`config.mk`:
```
export PLATFORM = asap7
export DESIGN_NAME = recirculation_mux_arbiter
export DESIGN_NICKNAME = d
export VERILOG_FILES = /design/src/rtl/recirculation_mux_arbiter.sv
export SDC_FILE = /design/constraint.sdc
export NUM_CORES = 1
export LEC_CHECK = 0
export BUFFER_PORTS_ARGS = -buffer_cell BUFx2_ASAP7_75t_R
export CAP_MARGIN = 40
export CORE_UTILIZATION = 40
export CORNER = TC
export CTS_CLUSTER_DIAMETER = 10
export DETAILED_ROUTE_END_ITERATION = 16
export GPL_TIMING_DRIVEN = 0
export PLACE_DENSITY = 0.63
export SYNTH_ARGS = -nofsm -noshare
export SYNTH_HDL_FRONTEND = slang
export SYNTH_SLANG_ARGS = --single-unit
```
`constraint.sdc`:
```
# times in ps, capacitances in fF
create_clock -name i_clk -period 530 [get_ports i_clk]
set_input_delay 0 -clock i_clk [delete_from_list [all_inputs] [get_ports i_clk]]
set_output_delay 0 -clock i_clk [all_outputs]
set_load 5 [all_outputs]
```
`src/rtl/recirculation_mux_arbiter.sv`:
```
// Source-domain scheduler for a shared recirculation-mux CDC channel: round-robin
// picks a requester, holds its word, launches the sync pulse and waits for ack or timeout.
module recirculation_mux_arbiter #(
    parameter int g_requesters = 4,
    parameter int g_width      = 8,
    parameter int g_timeout    = 15
) (
    input  logic                              i_clk,
    input  logic                              i_rst_n,
    input  logic [g_requesters-1:0]           i_valid,
    input  logic [g_requesters*g_width-1:0]   i_data,
    output logic [g_requesters-1:0]           o_ready,
    input  logic                              i_ack,
    output logic                              o_pulse_A,
    output logic [g_width-1:0]                o_data_A,
    output logic [g_requesters-1:0]           o_grant,
    output logic                              o_busy,
    output logic                              o_timeout,
    output logic [7:0]                        o_timeout_cnt
);

    localparam int PW = $clog2(g_requesters);
    localparam int CW = (g_timeout < 1) ? 1 : $clog2(g_timeout + 1);
    localparam logic [CW-1:0] CNT_LAST = (g_timeout < 1) ? '0 : CW'(g_timeout - 1);
    localparam logic [PW-1:0] PTR_LAST = PW'(g_requesters - 1);

    typedef enum logic {S_IDLE, S_WAIT} state_t;

    state_t                  state_q, state_d;
    logic [PW-1:0]           ptr_q, ptr_d;
    logic [CW-1:0]           cnt_q, cnt_d;
    logic [g_width-1:0]      data_q, data_d;
    logic [g_requesters-1:0] grant_q, grant_d;
    logic                    pulse_q, pulse_d;
    logic                    timeout_q, timeout_d;
    logic [7:0]              to_cnt_q, to_cnt_d;

    logic                    win_found;
    logic [PW-1:0]           win_idx;
    logic [g_requesters-1:0] win_onehot;
    logic [g_width-1:0]      win_data;
    logic                    handshake;
    int                      k;

    // Search upward from the round-robin pointer, wrapping, for the first valid requester.
    always_comb begin
        // NOTE: every always_comb output gets a default first so no path can infer a latch.
        win_found = 1'b0;
        win_idx   = '0;
        k         = 0;
        for (int i = 0; i < g_requesters; i++) begin
            k = (int'(ptr_q) + i) % g_requesters;
            if (!win_found && i_valid[PW'(k)]) begin
                win_found = 1'b1;
                win_idx   = PW'(k);
            end
        end
    end

    always_comb begin
        win_onehot = '0;
        win_data   = '0;
        if (win_found) win_onehot[win_idx] = 1'b1;
        for (int j = 0; j < g_requesters; j++) begin
            if (win_onehot[j]) win_data = i_data[j*g_width +: g_width];
        end
    end

    assign o_ready   = (state_q == S_IDLE && i_rst_n) ? win_onehot : '0;
    assign handshake = |(i_valid & o_ready);

    always_comb begin
        state_d   = state_q;
        ptr_d     = ptr_q;
        cnt_d     = cnt_q;
        data_d    = data_q;
        grant_d   = grant_q;
        pulse_d   = 1'b0;
        timeout_d = 1'b0;
        to_cnt_d  = to_cnt_q;
        case (state_q)
            S_IDLE: begin
                if (handshake) begin
                    data_d  = win_data;
                    grant_d = win_onehot;
                    pulse_d = 1'b1;
                    cnt_d   = '0;
                    ptr_d   = (win_idx == PTR_LAST) ? '0 : win_idx + 1'b1;
                    state_d = S_WAIT;
                end
            end
            S_WAIT: begin
                cnt_d = cnt_q + 1'b1;
                // Ack has priority over a coincident timeout expiry.
                if (i_ack) begin
                    state_d = S_IDLE;
                    grant_d = '0;
                end else if (g_timeout != 0 && cnt_q == CNT_LAST) begin
                    timeout_d = 1'b1;
                    if (to_cnt_q != 8'hFF) to_cnt_d = to_cnt_q + 8'd1;
                    state_d = S_IDLE;
                    grant_d = '0;
                end
            end
            default: state_d = S_IDLE;
        endcase
    end

    // NOTE: sequential state uses non-blocking assignments only, so every flop samples pre-edge values.
    always_ff @(posedge i_clk or negedge i_rst_n) begin
        if (!i_rst_n) begin
            state_q   <= S_IDLE;
            ptr_q     <= '0;
            cnt_q     <= '0;
            data_q    <= '0;
            grant_q   <= '0;
            pulse_q   <= 1'b0;
            timeout_q <= 1'b0;
            to_cnt_q  <= '0;
        end else begin
            state_q   <= state_d;
            ptr_q     <= ptr_d;
            cnt_q     <= cnt_d;
            data_q    <= data_d;
            grant_q   <= grant_d;
            pulse_q   <= pulse_d;
            timeout_q <= timeout_d;
            to_cnt_q  <= to_cnt_d;
        end
    end

    assign o_pulse_A     = pulse_q;
    assign o_data_A      = data_q;
    assign o_grant       = grant_q;
    assign o_busy        = (state_q == S_WAIT);
    assign o_timeout     = timeout_q;
    assign o_timeout_cnt = to_cnt_q;

endmodule
```
==> results of run 1 <==
[worst paths after layout]
path | slack, ps | start | endpoint | cells after the start
min in group asynchronous | 23 | i_rst_n | o_timeout | 4
max in group asynchronous | 465 | i_rst_n | o_data_A[2] | 4
setup reg to reg | 210 | cnt_q[1] | o_timeout_cnt[6] | 5
setup / recovery | 210 | cnt_q[1] | o_timeout_cnt[6] | 5
hold / removal | 6 | i_ack | o_timeout | 5
hold reg to reg | 61 | o_timeout_cnt[7] | o_timeout_cnt[7] | 1
[power by group]
group / total (W) / leakage [nW] / switching, W / internal, W
registers: 0.0000969 / 5.06 / 0.0000135 / 0.0000834
logic: 0.000153 / 17.5 / 0.0000812 / 0.0000720
clock network: 0.0000406 / 0.725 / 0.0000224 / 0.0000183
[synth_stat cells, types with 2 or more instances]
| master | count | area, um^2 |
|---|---|---|
| OA22x2 | 10 | 1.46 |
| AO221x1 | 2 | 0.292 |
| OA21x2 | 11 | 1.12 |
| OAI21x1 | 4 | 0.467 |
| BUFx2 | 10 | 0.729 |
| NOR2x1 | 7 | 0.612 |
| OR2x2 | 6 | 0.525 |
| AO22x1 | 2 | 0.262 |
| OR4x1 | 3 | 0.306 |
| XNOR2x1 | 2 | 0.350 |
| OR3x1 | 6 | 0.525 |
| AND3x1 | 3 | 0.262 |
| OA211x2 | 5 | 0.583 |
| AOI221x1 | 2 | 0.408 |
| DFFASRHQNx1 | 29 | 11.0 |
| AO21x1 | 23 | 2.01 |
| AND2x2 | 5 | 0.437 |
| AO222x2 | 7 | 1.22 |
| INVx1 | 35 | 1.53 |
| NAND2x1 | 5 | 0.437 |
[worst max-delay path, cell delays in order (launching register included)]
cell         delay [ps]
DFFASRHQNx1          83
OR2x2                34
OR5x1                62
OR4x2                62
OR4x1                46
XNOR2x1              15
[stage by stage]
stage | total power [W] | cell area [um^2]
global route | 0.000302 | 35.1
global placement | 0.000243 | 32.9
finish | 0.000291 | 35.1
detailed placement | 0.000243 | 32.9
floorplan | 0.000211 | 26.6
CTS | 0.000292 | 35.1
[state kept, by name, indices dropped and copies added (netlist names)]
register,count
o_data_A,8
o_timeout_cnt,8
cnt_q,4
o_grant,4
ptr_q,2
o_busy,1
o_pulse_A,1
o_timeout,1
[layout make-up]
cell class	count	area (um^2)
buffer	10	0.729
clock buffer	6	0.569
clock inverter	1	0.0729
fill	375	26.7
inverter	35	1.53
multi-input combinational	109	12.1
sequential	29	11.0
tap	58	1.69
tie	29	1.27
timing repair buffer	84	6.12
[cells by family (layout without fill, tap and decap cells)]
family	Yosys count	count (layout)
AO/OA/AOI/OAI	68	68
buffers and inverters	45	136
AND/OR/NAND/NOR	38	38
flip-flops	29	29
XOR/XNOR	3	3
other	1	29
[metal layers]
layer  share of wire  vias to the layer above
M1                 -                      846
M2              0.38                     1156
M3              0.45                      127
M5             0.053                        0
M7                 0                        -
M4              0.11                       36
M6                 0                        0
[timing repair]
| item | in CTS | in global routing |
|---|---|---|
| hold buffers | 21 | 0 |
| setup buffers | 0 | 0 |
| hold endpoints to repair | 39 | 0 |
==> impl_metrics.json, run 1 <==
{
  "outcome": "complete, no violations",
  "worstSetupStartpointType": "flop",
  "relSlewSlack": 0.599,
  "hold_class": "primary input to flop",
  "fp.dieW_um": 9.96,
  "critical_path_class": "flop to flop",
  "fp.dieArea_um2": 99.3,
  "place_inst": 333,
  "ys_seq_area_frac": 0.433,
  "drc": 0,
  "wirelength_m2_um": 216,
  "use_m4": 0.0255,
  "vias": 2165,
  "fin_nets": 342,
  "tritoncts": "built",
  "core_um2": 61.7,
  "fin_setup_tns_ps": 0,
  "ys_seq_elements": 29,
  "finalCriticalPeriod_ps": 320,
  "clock_latency_ps": 50,
  "grt_max_degree": 30,
  "arrival_ps": 352,
  "use_m3": 0.136,
  "syn-cell-area_um2": 25.4,
  "grt.overflow.total": 0,
  "final_core_util": 0.568,
  "ir_drop_mv": 1.82,
  "dp_hpwl_um": 419,
  "hold_viol_final": 0,
  "ys_types": 27,
  "rsz0062_at_grt": "no",
  "io_buffers": 63,
  "rows": 29,
  "worstSetupEndpointType": "flop",
  "diodes": 0,
  "critical_path_required_ps": 561,
  "p_leak_nw": 23.2,
  "cap_violations": 0,
  "grt_pass1_wl_um": 912,
  "drive_above_1_share": 0.485,
  "worstMarginPinSlew_ps": 128,
  "synth_async_sr_flop_share": 1.00,
  "setup_violations": 0,
  "syn_inst": 184,
  "postRouteAntennaNets": 0,
  "place.gp.congestion": 0.523,
  "synthAdderAreaFrac": 0,
  "wl_m4_um": 64,
  "htree_levels": 2,
  "ys.flop_type": "DFFASRHQNx1",
  "timing.final.ws_setup_ps": 210,
  "finalClockSkew_ps": 4.55,
  "power_density_nw_per_um2": 8300,
  "cts_resized": 0,
  "initial_core_util": 0.411,
  "yosys_warnings": 1,
  "timing.fmax_mhz": 3120,
  "final_common_cell": "BUFx2",
  "synth-xor-area-share": 0.0201,
  "cts_made_buffers": 5,
  "avgSynthCellArea_um2": 0.138,
  "wl_m3_um": 257,
  "root_buffer": "BUFx2",
  "min_period_over_period": 0.605,
  "viasPerCell": 6.00,
  "io_pins": 66,
  "place_ws_ps": 213,
  "dr.pass1.iters": 3,
  "use_m2": 0.161,
  "crit_fanout": 6,
  "whs_ps": 6.47,
  "wl_per_cell_um": 1.58,
  "synth-compound-area-share": 0.318,
  "synth_comb_area_leader": "compound AO/OA/AOI/OAI gates",
  "gr-max-usage-layer": "M2",
  "cts.sinks": 29,
  "grt_pass1_vias": 2052,
  "drt_iter0_drc": 52,
  "wirelength_um": 569,
  "clk_pin_slew_ps": 30,
  "final_cell_mix": "BUFx2 (99), INVx1 (35), DFFASRHQNx1 (29), TIEHIx1 (29), AO21x1 (23)",
  "final_cells": 361,
  "drv_slew": 0,
  "cts.path.max_buffers": 2,
  "areaGrowthSynthToFinish_pct": 38.2,
  "die_h_um": 9.96,
  "grt_usage": 0.0726,
  "yosys.area_share.simple": 0.138
}
(Power assumes the default switching activity.)
==> run 2: changes to the inputs <==
- PLACE_DENSITY: 0.63 -> 0.66
- clock period: 530 -> 289 ps (I/O delays scaled with it)
==> run 2 against run 1 <==
  * Core utilization up 3.7 points
  * Die area unchanged
  * Wire length up 4.6%
  * Via count up 6.4%
  * Combinational power up 120%
  * Sequential share of layout area down 1.9 points
  * Sequential cell count unchanged
  * Sequential power up 76%
  * Setup slack worse by 210 ps
  * Register-to-register slack worse by 210 ps
  * Critical path type unchanged
  * Highest routed layer unchanged
==> impl_metrics.json, run 2 (same netlist as run 1, synthesis figures left out) <==
{
  "wirelength_m2_um": 222,
  "swShare": 0.391,
  "io_pins": 66,
  "crit_chain": "OR2x2 > OR5x1 > OR4x2 > OR4x1 > XNOR2x1",
  "initial_core_util": 0.411,
  "wl_m4_um": 64,
  "p_switching_w": 0.000225,
  "arrival_ps": 318,
  "fp.dieW_um": 9.96,
  "postRouteAntennaNets": 0,
  "power_density_nw_per_um2": 15400,
  "finalClockSkew_ps": 4.73,
  "fillers": 390,
  "rows": 29,
  "critical_path_required_ps": 322,
  "timing.fmax_mhz": 3510,
  "fin_nets": 364,
  "place_inst": 333,
  "cap_violations": 0,
  "dp_hpwl_um": 423,
  "wirelength_um": 595,
  "worstSetupEndpointType": "flop",
  "combPwrFrac": 0.572,
  "final_core_util": 0.605,
  "pwr-share-seq": 0.297,
  "final_area_um2": 37.3,
  "cp_slowest_cell": "DFFASRHQNx1",
  "tritoncts": "built",
  "timing.final.ws_setup_ps": 3.77,
  "wl_m3_um": 276,
  "htree_levels": 2,
  "hold_viol_final": 0,
  "relSlewSlack": 0.594,
  "cts_made_buffers": 5,
  "areaGrowthSynthToFinish_pct": 47.1,
  "final_common_cell": "BUFx2",
  "outcome": "complete, no violations",
  "grt_pass1_vias": 2146,
  "dpl_cell_area_um2": 32.9,
  "place_ws_ps": -27.1,
  "clock_latency_ps": 51,
  "final_cells": 384,
  "r2r_start": "o_busy",
  "die_h_um": 9.96,
  "ir_drop_mv": 3.13,
  "finalCriticalPeriod_ps": 285,
  "p_int_w": 0.000351,
  "critical_path_class": "flop to flop",
  "drive_above_1_share": 0.525,
  "cts.path.max_buffers": 2,
  "drv_slew": 0,
  "grt_usage": 0.0752,
  "grt_pass1_wl_um": 957,
  "drt_iter0_drc": 51,
  "vias": 2304,
  "fp.dieArea_um2": 99.3,
  "hold_class": "primary input to flop",
  "setup.worst_path.start": "o_busy",
  "crit_fanout": 4,
  "drc": 0,
  "grt_max_degree": 30,
  "min_from": "i_data[2]",
  "root_buffer": "BUFx2",
  "cts.sinks": 29,
  "wl_per_cell_um": 1.55,
  "dr.pass1.iters": 2,
  "clk_pin_slew_ps": 31,
  "rsz0062_at_grt": "yes",
  "worstMarginPinSlew_ps": 130,
  "viasPerCell": 6.00,
  "p_leak_nw": 26.5,
  "diodes": 0,
  "final_cell_mix": "BUFx2 (98), INVx1 (34), DFFASRHQNx1 (29), TIEHIx1 (29), AO21x1 (23)",
  "setup_violations": 0,
  "cpPeakStageDelay_ps": 66,
  "min_period_over_period": 0.987,
  "grt.overflow.total": 0,
  "io_buffers": 63,
  "worstSetupStartpointType": "flop",
  "core_um2": 61.7,
  "place.gp.congestion": 0.537,
  "p_clk_frac": 0.131
}
## run 2: cell types whose count changed in the layout (fill, tap and decap cells not counted), sizes merged
cell,change
BUF,+22
INV,+1
## run 2: worst paths after layout
kind                                     to  slack, ps  depth (start not counted)
setup / recovery           o_timeout_cnt[6]          4                          5
hold / removal                  o_data_A[2]          6                          4
setup reg to reg           o_timeout_cnt[6]          4                          5
hold reg to reg            o_timeout_cnt[7]         61                          1
max in group asynchronous       o_data_A[0]        226                          4
min in group asynchronous  o_timeout_cnt[6]         23                          4
## run 2: power by group through the flow
stage          Sequential (W)  Combinational, W  Clock [W]
4_1_cts              0.000171          0.000322  0.0000777
2_1_floorplan        0.000178          0.000209          0
5_1_grt              0.000173          0.000344  0.0000809
6_report             0.000171          0.000329  0.0000756
3_3_place_gp         0.000181          0.000265          0
3_5_place_dp         0.000181          0.000265          0
## run 2: routing by layer
| metal | track usage | part of all wire |
|---|---|---|
| M2 | 0.169 | 0.37 |
| M4 | 0.0230 | 0.11 |
| M7 | 0 | 0 |
| M6 | 0 | 0 |
| M5 | 0.0317 | 0.054 |
| M3 | 0.145 | 0.46 |
## run 2: cell type report
type                    instances  area, um^2  area share
multi-input cells             109        12.1       0.323
flip-flops and latches         29        11.0       0.295
repair buffers                108        8.33       0.223
well taps                      58        1.69      0.0453
inverters                      35        1.55      0.0414
tie cells                      29        1.27      0.0340
plain buffers                   8       0.729      0.0195
clock buffers                   6       0.539      0.0145
clock inverters                 2       0.160     0.00430
## run 2: worst max-delay path, delay by kind of cell, from the launching register on
kind | cells | cell delay [ps]
flip-flops | 1 | 66
AND/OR/NAND/NOR | 4 | 187
XOR/XNOR | 1 | 15
## run 2: repair_timing
action                                  CTS  global route
resized for setup                         7             4
endpoints found under the setup margin    8            12
hold buffers                             27             0
hold endpoints to repair                 39             0
setup buffers                            13             5
pin swaps                                 2             4
## run 2: metrics by stage
step,hold slack (ps),total power [W],setup TNS [ps]
after CTS,4.68,0.000571,0
after floorplan,-21.2,0.000387,-29.9
after global routing,2.92,0.000598,-9.87
final,5.56,0.000576,0
after global placement,29.8,0.000445,-59.7
after detailed placement,29.2,0.000446,-62.3
==> run 3: changes to the inputs <==
- CELL_PAD_IN_SITES_DETAIL_PLACEMENT: unset -> 0
- CELL_PAD_IN_SITES_GLOBAL_PLACEMENT: unset -> 1
- CORE_UTILIZATION: 40 -> 36
- PLACE_DENSITY: 0.66 -> 0.75
==> run 3 against run 2 <==
  * Clock power about the same
  * Via count rose by 0.26%
  * Sequential share of layout area decreased by 0.40 points
  * Wire length is 5.5% higher
  * First-iteration DRC count did not move
  * Die area increased by 8.8%
  * Sequential cell count did not move
  * Count of clock-buffer cells in the layout increased by 1
  * Largest cell class unchanged
  * Highest routed layer unchanged
==> impl_metrics.json, run 3 (same netlist as run 1, synthesis figures left out) <==
{
  "fin_setup_tns_ps": 0,
  "io_buffers": 63,
  "finalCriticalPeriod_ps": 285,
  "r2r_setup_slack_ps": 4,
  "r2r-end": "o_timeout_cnt[6]",
  "initial_core_util": 0.377,
  "hold_path_depth": 5,
  "grt.overflow.total": 0,
  "hold_viol_final": 0,
  "drt_iter0_drc": 51,
  "crit_fanout": 4,
  "p_total_w": 0.000570,
  "wirelength_um": 628,
  "dr.pass1.iters": 3,
  "drive_above_1_share": 0.535,
  "finalClockSkew_ps": 4.26,
  "grt_pass1_wl_mm": 1.01,
  "die_h_um": 10.4,
  "critical_path_required_ps": 321,
  "final_core_util": 0.562,
  "crit_family": "simple AND/OR/NAND/NOR gates",
  "r2r_start": "o_busy",
  "final_cell_mix": "BUFx2 (107), INVx1 (34), DFFASRHQNx1 (29), TIEHIx1 (29), AO21x1 (23)",
  "hold_class": "primary input to flop",
  "io_pins": 66,
  "setup_violations": 0,
  "htree_levels": 2,
  "min_from": "i_ack",
  "viasPerCell": 5.88,
  "areaGrowthSynthToFinish_pct": 49.1,
  "worstMarginPinSlew_ps": 128,
  "vias": 2310,
  "clock_latency_ps": 50,
  "arrival_ps": 317,
  "root_buffer": "BUFx2",
  "diodes": 0,
  "worstSetupStartpointType": "flop",
  "grt_pass1_vias": 2211,
  "critical_path_class": "flop to flop",
  "fin_nets": 371,
  "clk_pin_slew_ps": 30,
  "drc": 0,
  "rows": 30,
  "min_period_over_period": 0.985,
  "wl_per_cell_um": 1.60,
  "cpPeakStageDelay_ps": 67,
  "grt_usage": 0.0716,
  "p_leak_nw": 26.9,
  "core_um2": 67.4,
  "hold_path_end": "o_timeout",
  "relSlewSlack": 0.601,
  "cts_made_buffers": 5,
  "fp.dieW_um": 10.4,
  "outcome": "complete, no violations",
  "fillers": 403,
  "dp_hpwl_um": 437,
  "rr_worst_depth": 5,
  "rsz0062_at_grt": "yes",
  "power_density_nw_per_um2": 15100,
  "final_common_cell": "BUFx2",
  "drv_slew": 0,
  "timing.fmax_mhz": 3510,
  "cp_slowest_cell": "DFFASRHQNx1",
  "cts.sinks": 29,
  "path_buf_inv": 0,
  "crit_chain": "OR2x2 > OR5x1 > OR4x2 > OR4x1 > XNOR2x1",
  "cap_violations": 0,
  "grt_max_degree": 30,
  "place.gp.congestion": 0.528,
  "place_ws_ps": -27.7,
  "timing.final.ws_setup_ps": 4.42,
  "cts.path.max_buffers": 2,
  "postRouteAntennaNets": 0,
  "ir_drop_mv": 3.30,
  "fp.dieArea_um2": 108,
  "tritoncts": "built",
  "worstSetupEndpointType": "flop"
}
-- run 3: cell count changes in the layout (fill, tap and decap cells not counted) --
cell	previous run	this run
BUFx4f	1	0
INVx4	1	0
BUFx2	98	107
-- run 3: metal layers --
layer | part of all wire | wire [um] | GRT usage
M6 | 0 | 0 | 0
M7 | 0 | 0 | 0
M4 | 0.080 | 50 | 0.0222
M2 | 0.39 | 244 | 0.158
M5 | 0.065 | 41 | 0.0361
M3 | 0.46 | 291 | 0.136
-- run 3: worst max path at each step --
| stage | to | slack [ps] | depth (start not counted) | from |
|---|---|---|---|---|
| after global routing | o_ready[0] | -3 | 7 | ptr_q[0] |
| after detailed placement | o_timeout_cnt[6] | -28 | 5 | cnt_q[1] |
| after global placement | o_timeout_cnt[6] | -26 | 5 | cnt_q[1] |
| after floorplan | o_timeout_cnt[6] | -18 | 5 | cnt_q[1] |
| final | o_timeout_cnt[6] | 4 | 5 | o_busy |
| after CTS | o_timeout_cnt[6] | 1 | 5 | o_busy |
-- run 3: what timing repair did --
action	CTS	global route
setup buffers	13	4
pin swaps	2	6
setup endpoints to repair	8	6
resized for setup	8	0
hold buffers	35	0
cloned	0	0
endpoints found under the hold margin	39	0
-- run 3: layout make-up --
type | instances | area, um^2 | share of cell area
multi-input cells | 109 | 12.1 | 0.319
flip-flops and latches | 29 | 11.0 | 0.291
repair buffers | 115 | 8.79 | 0.232
well taps | 60 | 1.75 | 0.0462
inverters | 35 | 1.55 | 0.0408
tie cells | 29 | 1.27 | 0.0335
plain buffers | 8 | 0.729 | 0.0193
clock buffers | 7 | 0.612 | 0.0162
clock inverters | 1 | 0.0729 | 0.00193
-- run 3: tightest hold or removal path, delay by kind of cell --
| family | cells | cell delay (ps) |
|---|---|---|
| simple gates | 2 | 35 |
| buf+inv | 3 | 38 |
-- run 3: through the flow --
step / hold slack, ps / cells / area, um^2
after floorplan: -21.2 / 212 / 26.6
after global placement: 29.9 / 335 / 32.9
after detailed placement: 29.3 / 335 / 32.9
after CTS: 5.23 / 390 / 37.6
after global routing: 3.06 / 393 / 37.8
final: 5.37 / 393 / 37.8
-- run 3: report_power, final --
group / switching [W] / internal [W]
clock network: 0.0000420 / 0.0000339
registers: 0.0000179 / 0.000153
logic: 0.000163 / 0.000161
total: 0.000223 / 0.000347
